## src/rtl/alu_issue_ctrl.sv

```systemverilog
// Multi-cycle issue controller for the datapath ALU: captures one RV32I instruction,
// decodes ALU controls, samples the ALU result/flags and reports write-back status.
module alu_issue_ctrl #(
  parameter int DATA_W = 32
) (
  input  logic              CLK,
  input  logic              RESET,
  input  logic [31:0]       INSTR,
  input  logic              INSTR_VALID,
  output logic              INSTR_READY,
  output logic [3:0]        ALUSel,
  output logic [1:0]        A_SEL,
  output logic              B_SEL,
  input  logic [DATA_W-1:0] ALU_OUT,
  input  logic              ZERO_FLAG,
  input  logic              NEG_FLAG,
  output logic [DATA_W-1:0] RESULT,
  output logic              REG_WEN,
  output logic              BR_TAKEN,
  output logic              ILLEGAL,
  output logic              DONE
);

  localparam logic [3:0] OP_ADD  = 4'd0;
  localparam logic [3:0] OP_SUB  = 4'd1;
  localparam logic [3:0] OP_SLL  = 4'd2;
  localparam logic [3:0] OP_SLT  = 4'd3;
  localparam logic [3:0] OP_SLTU = 4'd4;
  localparam logic [3:0] OP_XOR  = 4'd5;
  localparam logic [3:0] OP_SRL  = 4'd6;
  localparam logic [3:0] OP_SRA  = 4'd7;
  localparam logic [3:0] OP_OR   = 4'd8;
  localparam logic [3:0] OP_AND  = 4'd9;

  localparam logic [6:0] F7_BASE = 7'b0000000;
  localparam logic [6:0] F7_ALT  = 7'b0100000;

  typedef enum logic [1:0] {IDLE, DECODE, EXEC, WB} state_t;

  // taken_nz: branch is taken when the ALU result is non-zero (else when zero)
  typedef struct packed {
    logic       legal;
    logic [3:0] op;
    logic [1:0] asel;
    logic       bsel;
    logic       wen;
    logic       br;
    logic       taken_nz;
  } dec_t;

  function automatic logic [3:0] f3_op(input logic [2:0] f3);
    logic [3:0] op;
    case (f3)
      3'b000:  op = OP_ADD;
      3'b001:  op = OP_SLL;
      3'b010:  op = OP_SLT;
      3'b011:  op = OP_SLTU;
      3'b100:  op = OP_XOR;
      3'b101:  op = OP_SRL;
      3'b110:  op = OP_OR;
      default: op = OP_AND;
    endcase
    return op;
  endfunction

  function automatic dec_t decode(input logic [6:0] opc, input logic [2:0] f3,
                                  input logic [6:0] f7);
    dec_t d;
    d       = '0;
    d.legal = 1'b1;
    case (opc)
      7'b0110011: begin
        d.wen = 1'b1;
        d.op  = f3_op(f3);
        if (f7 == F7_ALT) begin
          if (f3 == 3'b000)      d.op = OP_SUB;
          else if (f3 == 3'b101) d.op = OP_SRA;
          else                   d.legal = 1'b0;
        end else if (f7 != F7_BASE) begin
          d.legal = 1'b0;
        end
      end
      7'b0010011: begin
        d.wen  = 1'b1;
        d.bsel = 1'b1;
        d.op   = f3_op(f3);
        if (f3 == 3'b001 && f7 != F7_BASE) d.legal = 1'b0;
        if (f3 == 3'b101) begin
          if (f7 == F7_ALT)        d.op = OP_SRA;
          else if (f7 != F7_BASE)  d.legal = 1'b0;
        end
      end
      7'b0110111: begin
        d.wen  = 1'b1;
        d.bsel = 1'b1;
        d.asel = 2'd2;
      end
      7'b0010111: begin
        d.wen  = 1'b1;
        d.bsel = 1'b1;
        d.asel = 2'd1;
      end
      7'b1100011: begin
        d.br = 1'b1;
        case (f3)
          3'b000:  d.op = OP_SUB;
          3'b001:  begin d.op = OP_SUB;  d.taken_nz = 1'b1; end
          3'b100:  begin d.op = OP_SLT;  d.taken_nz = 1'b1; end
          3'b101:  d.op = OP_SLT;
          3'b110:  begin d.op = OP_SLTU; d.taken_nz = 1'b1; end
          3'b111:  d.op = OP_SLTU;
          default: d.legal = 1'b0;
        endcase
      end
      default: d.legal = 1'b0;
    endcase
    if (!d.legal) d = '0;
    return d;
  endfunction

  state_t            state;
  logic [6:0]        opc_r;
  logic [2:0]        f3_r;
  logic [6:0]        f7_r;
  dec_t              dec;
  logic [3:0]        alusel_r;
  logic [1:0]        asel_r;
  logic              bsel_r;
  logic              wen_r;
  logic              br_r;
  logic              nz_r;
  logic              zero_r;
  logic              ill_r;
  logic              done_r;
  logic [DATA_W-1:0] res_r;
  logic              unused_bits;

  assign dec         = decode(opc_r, f3_r, f7_r);
  assign unused_bits = ^{NEG_FLAG, INSTR[24:15], INSTR[11:7]};

  always_ff @(posedge CLK) begin
    if (RESET) begin
      state    <= IDLE;
      alusel_r <= '0;
      asel_r   <= '0;
      bsel_r   <= 1'b0;
      wen_r    <= 1'b0;
      br_r     <= 1'b0;
      ill_r    <= 1'b0;
      done_r   <= 1'b0;
      res_r    <= '0;
    end else begin
      case (state)
        IDLE: if (INSTR_VALID) state <= DECODE;
        DECODE: begin
          alusel_r <= dec.op;
          asel_r   <= dec.asel;
          bsel_r   <= dec.bsel;
          wen_r    <= dec.wen;
          br_r     <= dec.br;
          if (dec.legal) begin
            state <= EXEC;
          end else begin
            ill_r  <= 1'b1;
            done_r <= 1'b1;
            state  <= WB;
          end
        end
        EXEC: begin
          res_r  <= ALU_OUT;
          done_r <= 1'b1;
          state  <= WB;
        end
        default: begin
          alusel_r <= '0;
          asel_r   <= '0;
          bsel_r   <= 1'b0;
          wen_r    <= 1'b0;
          br_r     <= 1'b0;
          ill_r    <= 1'b0;
          done_r   <= 1'b0;
          state    <= IDLE;
        end
      endcase
    end
  end

  // Instruction fields and flag snapshot carry no reset; control above gates their use
  always_ff @(posedge CLK) begin
    if (state == IDLE && INSTR_VALID) begin
      opc_r <= INSTR[6:0];
      f3_r  <= INSTR[14:12];
      f7_r  <= INSTR[31:25];
    end
    if (state == DECODE) nz_r   <= dec.taken_nz;
    if (state == EXEC)   zero_r <= ZERO_FLAG;
  end

  assign INSTR_READY = (state == IDLE) & ~RESET;
  assign ALUSel      = RESET ? 4'd0 : alusel_r;
  assign A_SEL       = RESET ? 2'd0 : asel_r;
  assign B_SEL       = bsel_r & ~RESET;
  assign RESULT      = RESET ? '0 : res_r;
  assign DONE        = done_r & ~RESET;
  assign REG_WEN     = done_r & wen_r & ~RESET;
  assign BR_TAKEN    = done_r & br_r & (zero_r ^ nz_r) & ~RESET;
  assign ILLEGAL     = done_r & ill_r & ~RESET;

endmodule

```

## config.mk

```make
export PLATFORM = asap7
export DESIGN_NAME = alu_issue_ctrl
export DESIGN_NICKNAME = d
export VERILOG_FILES = /design/src/rtl/alu_issue_ctrl.sv
export SDC_FILE = /design/constraint.sdc
export NUM_CORES = 1
export LEC_CHECK = 0
export BUFFER_PORTS_ARGS = -buffer_cell BUFx2_ASAP7_75t_R
export CORE_UTILIZATION = 46
export CORNER = BC
export DETAILED_ROUTE_END_ITERATION = 10
export PLACE_DENSITY = 0.86
export SLEW_MARGIN = 20
export SYNTH_ARGS = -nofsm -noshare
export SYNTH_HDL_FRONTEND = slang
export SYNTH_SLANG_ARGS = --single-unit
```

## constraint.sdc

```tcl
# times in ps, capacitances in fF
create_clock -name CLK -period 160 [get_ports CLK]
set_input_delay 0 -clock CLK [delete_from_list [all_inputs] [get_ports CLK]]
set_output_delay 0 -clock CLK [all_outputs]
set_load 2 [all_outputs]
```

==> impl_results.md, run 1 <==
- Setup TNS: -186.9 ps
- Final setup margin: -24.69 ps
- Post-DP HPWL: 637.2 µm
- Fmax: 5415 MHz
- Clock skew: 3.901 ps
- Placed Cells incl. Taps: 496
- RSZ-0062 raised after global routing: yes
- Buffers on Ports: 96
- Synth cell types: 27
- Core area: 86.75 µm²
- Drt drc: 0
- Total grt overflow: 0
- Critical path fanouts, max: 4
- Tcrit/Tclk final: 115.4%
- P per Cell Area: 35,270 nW/µm²
- Antenna Nets Post-Route: 0
- CTS H-Tree Depth: 3
- Post-Route WL: 1174 µm
- Largest net degree at the start of global routing: 48
- Drt via density: 6.060
- Max Slew Vio Count: 0
- Syn Inst Count: 310
- Die height: 11.50 µm
- Avg WL per Cell: 1.711 µm
- First-pass GRT wire length: 1676 µm
- Sink Count: 64
- Crit Path Class: reg -> reg
- Worst-Margin Slew: 78.90 ps
- Die area: 132.2 µm²
- Share of layout cells above drive strength 1: 62.62%
- Final GP Congestion: 0.5277
- Synth area leader: DFFHQNx1
- Violated checks: setup timing
- Critical Path Source Type: flip-flop
- Fin crit period: 184.7 ps
- Mapped Area: 41.51 µm²
- CTS clk-pin slew, worst paths: 28 ps
- Commonest cells post-synth: DFFHQNx1, NOR2x1, NAND2x1, OA211x2, AO21x1
- # rows: 34
- Yosys warning count: 1
- IO Pins: 113
- Die W: 11.50 µm
- Via count of the first global-routing pass: 3,699
- CTS Root Cell: BUFx2
- Max-slew headroom: 75.35%
- 1st-iter DRT viols: 135
- CTS Buf Count: 9
- Post-synth net total: 379
- Synthesized area per cell: 0.1339 µm²
- Ant diodes: 0
- Final core occ: 78.20%
- GRT Overall Usage: 9.502%
- Arrival @ worst endpoint: 220 ps
- R2R setup slack: -25 ps
- VDD IR max: 0.01003 V
- Seq/Total Area, Yosys: 44.96%
- Pre-antenna DRT Iters: 4
- Count leader, synth: DFFHQNx1
- HP Class: in -> reg
- Async S/R FF share, synth: 0%
- Final non-filler cell total: 686
- Synth area leaders: DFFHQNx1, NOR2x1, OA211x2
- Clock Tree Buf Depth: 2
- # setup viols final: 11
- Yosys reg bits: 64
- Area grow syn2layout: 63.44%
- Outcome: complete, but fails checks
- Synth top area share: 44.96%
- CP Capture Type: flip-flop
- Worst-skew pair later-pin latency: 47 ps
- Max cap viols: 0
- Nets: 682
- Initial Utilization: 47.85%
- CTS tree: done
- Synth Flop Type: DFFHQNx1
- Final hold violations: 0
- Vias: 4,157
- Worst path required time: 195 ps
- Total leakage power: 42.15 nW
## layer usage
layer,vias up,wire length [µm],track usage (%)
M7,-,0,0
M4,54,103,2.690
M2,2174,388,20.12
M5,0,51,3.586
M3,262,631,19.90
M6,0,0,0
M1,1667,-,-
## power breakdown
part	leakage, nW	internal (mW)	switching, mW	total [mW]
Combinational	30.4	0.559	0.415	0.974
Sequential	10.3	0.832	0.115	0.947
Clock	1.39	0.221	0.251	0.472
Total	42.1	1.61	0.781	2.39
## cell type report
| type | count | area (µm²) |
|---|---|---|
| flip-flops and latches | 64 | 18.68 |
| well taps | 68 | 1.983 |
| repair buffers | 316 | 24.36 |
| fillers | 317 | 18.91 |
| multi-input cells | 205 | 20.28 |
| clock inverters | 5 | 0.4228 |
| inverters | 17 | 0.7873 |
| clock buffers | 11 | 1.327 |
## metrics by stage
stage	worst slack, ps	power, mW	instance area, µm²	hold slack, ps
after floorplan	-19.00	1.502	41.63	3.579
after global placement	-26.96	1.769	53.14	15.42
after detailed placement	-29.23	1.784	53.14	15.51
after CTS	-25.97	2.315	62.85	-16.22
after global routing	-26.61	2.457	67.84	0.9419
final	-24.69	2.393	67.84	1.791
## placed cells by master (no fill, tap or decap), drive strengths merged, types with 5 or more instances in the layout
cell      n
AND3      8
DFFHQN   64
OA211    36
AND4      6
OR3       5
NOR2     60
NAND2    39
BUF     327
AO32     10
INV      22
AO21     22
## state kept, by name (all words and copies together) (netlist names), 2 cells and up
register / cells
alusel_r: 4
f3_r: 3
res_r: 32
asel_r: 2
state: 2
f7_r: 7
opc_r: 7
## critical path: stages, from the launching register on
cell and delay [ps]:
DFFHQNx1 43, AND2x2 18, OA211x2 27, OA211x2 22
OR4x2 33, BUFx3 18, OAI22x1 11
## worst paths after layout
| check | startpoint | end | depth (start not counted) |
|---|---|---|---|
| setup / recovery | f7_r[4] | ill_r | 6 |
| hold / removal | INSTR[14] | f3_r[2] | 5 |
| setup reg to reg | f7_r[4] | ill_r | 6 |
| hold reg to reg | ill_r | ill_r | 1 |
## cells by family (layout without fill, tap and decap cells)
group | after synthesis | count (layout) | share of synthesized area, %
and+or+nand+nor | 126 | 126 | 27.43
AOI/OAI and AO/OA | 77 | 77 | 20.37
buffers and inverters | 41 | 349 | 6.428
xor gates and xnor gates | 2 | 2 | 0.8079
DFF | 64 | 64 | 44.96
## repair_timing
action / CTS / global route
endpoints found under the hold margin: 52 / 52
setup buffers: 3 / 1
gates cloned: 0 / 1
pin swaps: 13 / 9
resized for setup: 4 / 3
hold buffers: 104 / 65
setup endpoints to repair: 11 / 16
(Power assumes the default switching activity.)
==> inputs of run 2 (changes only) <==
- CORE_ASPECT_RATIO: unset -> 0.75
==> run 2 against run 1 <==
  * The flow still finishes with violations (setup timing)
  * Utilization fell by 2.1 points
  * Combinational power is 7% higher
  * Clock power fell by 11%
  * Total power increased by 0.85%
  * Routed wire length down 5.7%
  * Clock-buffer cell count is 3 higher
  * First-iteration DRC count is 59% lower
  * Fmax fell by 0.52%
  * Sequential cell count stayed put
  * Register-to-register slack about the same
  * Critical endpoint unchanged
  * Highest routed layer unchanged
==> impl_results.md, run 2 (synthesis gave the netlist of run 1 again) <==
- Slowest Stage Delay on Critical Path: 40 ps (-3 ps)
- Pre-antenna DRT Iters: 4 (unchanged)
- Top reg by flops: res_r
- 1st-iter DRT viols: 56 (-59%)
- Crit-path cells: AND2x2 -> OA211x2 -> OA211x2 -> OR4x2 -> BUFx6f -> OAI22x1
- Critical Path Source Type: flip-flop
- Final core occ: 76.12% (-2.1 points)
- Critical path fanouts, max: 7 (+3)
- Sink Count: 64 (unchanged)
- Avg WL per Cell: 1.642 µm (-4.0%)
- Largest registers: res_r x32, f7_r x7, opc_r x7
- Tcrit/Tclk final: 116.0% (+0.61 points)
- Initial Utilization: 46.98% (-0.87 points)
- Largest net degree at the start of global routing: 48 (unchanged)
- Hold Startpoint: INSTR[27]
- Max FFs per register: 32 (unchanged)
- P per Cell Area: 35,880 nW/µm² (+1.7%)
- Crit path launch: f7_r[4]
- VDD IR max: 0.01364 V (+36%)
- CTS tree: done
- Clock Tree Buf Depth: 2 (unchanged)
- Clock skew: 2.445 ps (-1.456 ps)
- Total grt overflow: 0 (unchanged)
- Most common cell after layout, fill and taps aside: BUFx2
- Final GP Congestion: 0.5862 (+11%)
- Crit path top cell by count: OA211x2
- CTS H-Tree Depth: 3 (unchanged)
- Antenna Nets Post-Route: 0 (unchanged)
- Pwr Total: 2.413 mW (+0.85%)
- Die area: 132.6 µm² (+0.29%)
- CP Capture Type: flip-flop
- Crit Path Class: reg -> reg
- Violated checks: setup timing
- Nets: 678 (-0.59%)
- HP Class: in -> reg
- Max-slew headroom: 71.04% (-4.3 points)
- Die height: 10.23 µm (-11%)
- RSZ-0062 raised after global routing: yes
- Ant diodes: 0 (unchanged)
- Arrival @ worst endpoint: 220 ps (about the same)
- Drt drc: 0 (unchanged)
- Fmax: 5386 MHz (-0.52%)
- Drt via density: 6.095 (+0.58%)
- Area grow syn2layout: 62.03%
- Post-DP HPWL: 618.7 µm (-2.9%)
- Slowest CP cell: DFFHQNx1
- RR Startpoint: f7_r[4]
- # rows: 30 (-12%)
- Total leakage power: 42.49 nW (+0.82%)
- CTS Buf Count: 9 (unchanged)
- IO Pins: 113 (unchanged)
- Via count of the first global-routing pass: 3,653 (-1.2%)
- Worst-Margin Slew: 92.68 ps (+13.78 ps)
- Final setup margin: -25.66 ps (-0.9700 ps)
- # setup viols final: 11 (unchanged)
- CTS Root Cell: BUFx4
- Max Slew Vio Count: 0 (unchanged)
- Worst-skew pair later-pin latency: 45 ps (-2 ps)
- Share of layout cells above drive strength 1: 62.21% (-0.41 points)
- Commonest non-fill, non-tap cells in the layout: BUFx2, DFFHQNx1, NOR2x1, BUFx3, NAND2x1
- GRT Overall Usage: 9.327% (-0.17 points)
- Outcome: complete, but fails checks
- Max cap viols: 0 (unchanged)
- CTS clk-pin slew, worst paths: 16 ps (-12 ps)
- First-pass GRT wire length: 1598 µm (-4.7%)
- Die W: 12.97 µm (+13%)
- Buffers on Ports: 96 (unchanged)
- Post-Route WL: 1107 µm (-5.7%)
- Final hold violations: 0 (unchanged)
- Core area: 88.35 µm² (+1.8%)
- Fin crit period: 185.7 ps (+0.9700 ps)
- Vias: 4,108 (-1.2%)
- Worst path required time: 194 ps (about the same)
-- run 2: cell count changes in the layout (fill, tap and decap cells not counted), sizes merged --
cell,before,now
INV,22,19
BUF,327,326
-- run 2: repair_timing --
item / in CTS / in global routing
endpoints found under the setup margin: 11 / 23
hold endpoints to repair: 52 / 31
pin swaps: 13 / 6
setup buffers: 7 / 10
hold buffers: 104 / 49
gates cloned: 0 / 1
gates resized for setup: 4 / 3
-- run 2: final cells by class --
type | count | area (µm²)
Multi-Input combinational cell | 205 | 20.28
Timing Repair Buffer | 312 | 24.22
Clock buffer | 14 | 1.414
Clock inverter | 2 | 0.1458
Sequential cell | 64 | 18.66
Fill cell | 397 | 21.10
Inverter | 17 | 0.7873
Tap cell | 60 | 1.750
-- run 2: path summary, 6_finish.rpt --
| path | end | slack [ps] | depth (start not counted) |
|---|---|---|---|
| setup reg to reg | ill_r | -26 | 6 |
| hold reg to reg | ill_r | 35 | 1 |
| setup / recovery | ill_r | -26 | 6 |
| hold / removal | f7_r[2] | 2 | 5 |
-- run 2: layer usage --
layer / vias to the layer above / global-route usage (%) / routed length [µm]
M2: 2132 / 19.45 / 373
M5: 0 / 4.083 / 54
M1: 1659 / - / -
M4: 65 / 3.403 / 100
M7: - / 0 / 0
M6: 0 / 0 / 0
M3: 252 / 18.66 / 578
-- run 2: where the power goes --
part	switching [mW]	internal (mW)	total, mW
registers	0.119	0.835	0.954
logic	0.424	0.615	1.04
clock network	0.220	0.201	0.421
total	0.762	1.65	2.41
-- run 2: worst max-delay path: cells and delay by family, from the launching register on --
| kind | cells | cell delay (ps) |
|---|---|---|
| DFF | 1 | 40 |
| AOI/OAI and AO/OA | 3 | 58 |
| buffers and inverters | 1 | 18 |
| and+or+nand+nor | 2 | 58 |
-- run 2: metrics by stage --
| step | hold slack [ps] | area, µm² | worst slack (ps) | setup TNS, ps | instances |
|---|---|---|---|---|---|
| floorplan | 3.579 | 41.63 | -19.00 | -139.5 | 310 |
| global placement | 15.44 | 52.71 | -28.26 | -213.4 | 487 |
| detailed placement | 15.61 | 52.71 | -32.28 | -253.4 | 487 |
| CTS | -26.91 | 62.52 | -22.90 | -145.5 | 614 |
| global route | 1.431 | 67.26 | -27.79 | -187.2 | 674 |
| finish | 2.454 | 67.26 | -25.66 | -166.7 | 674 |
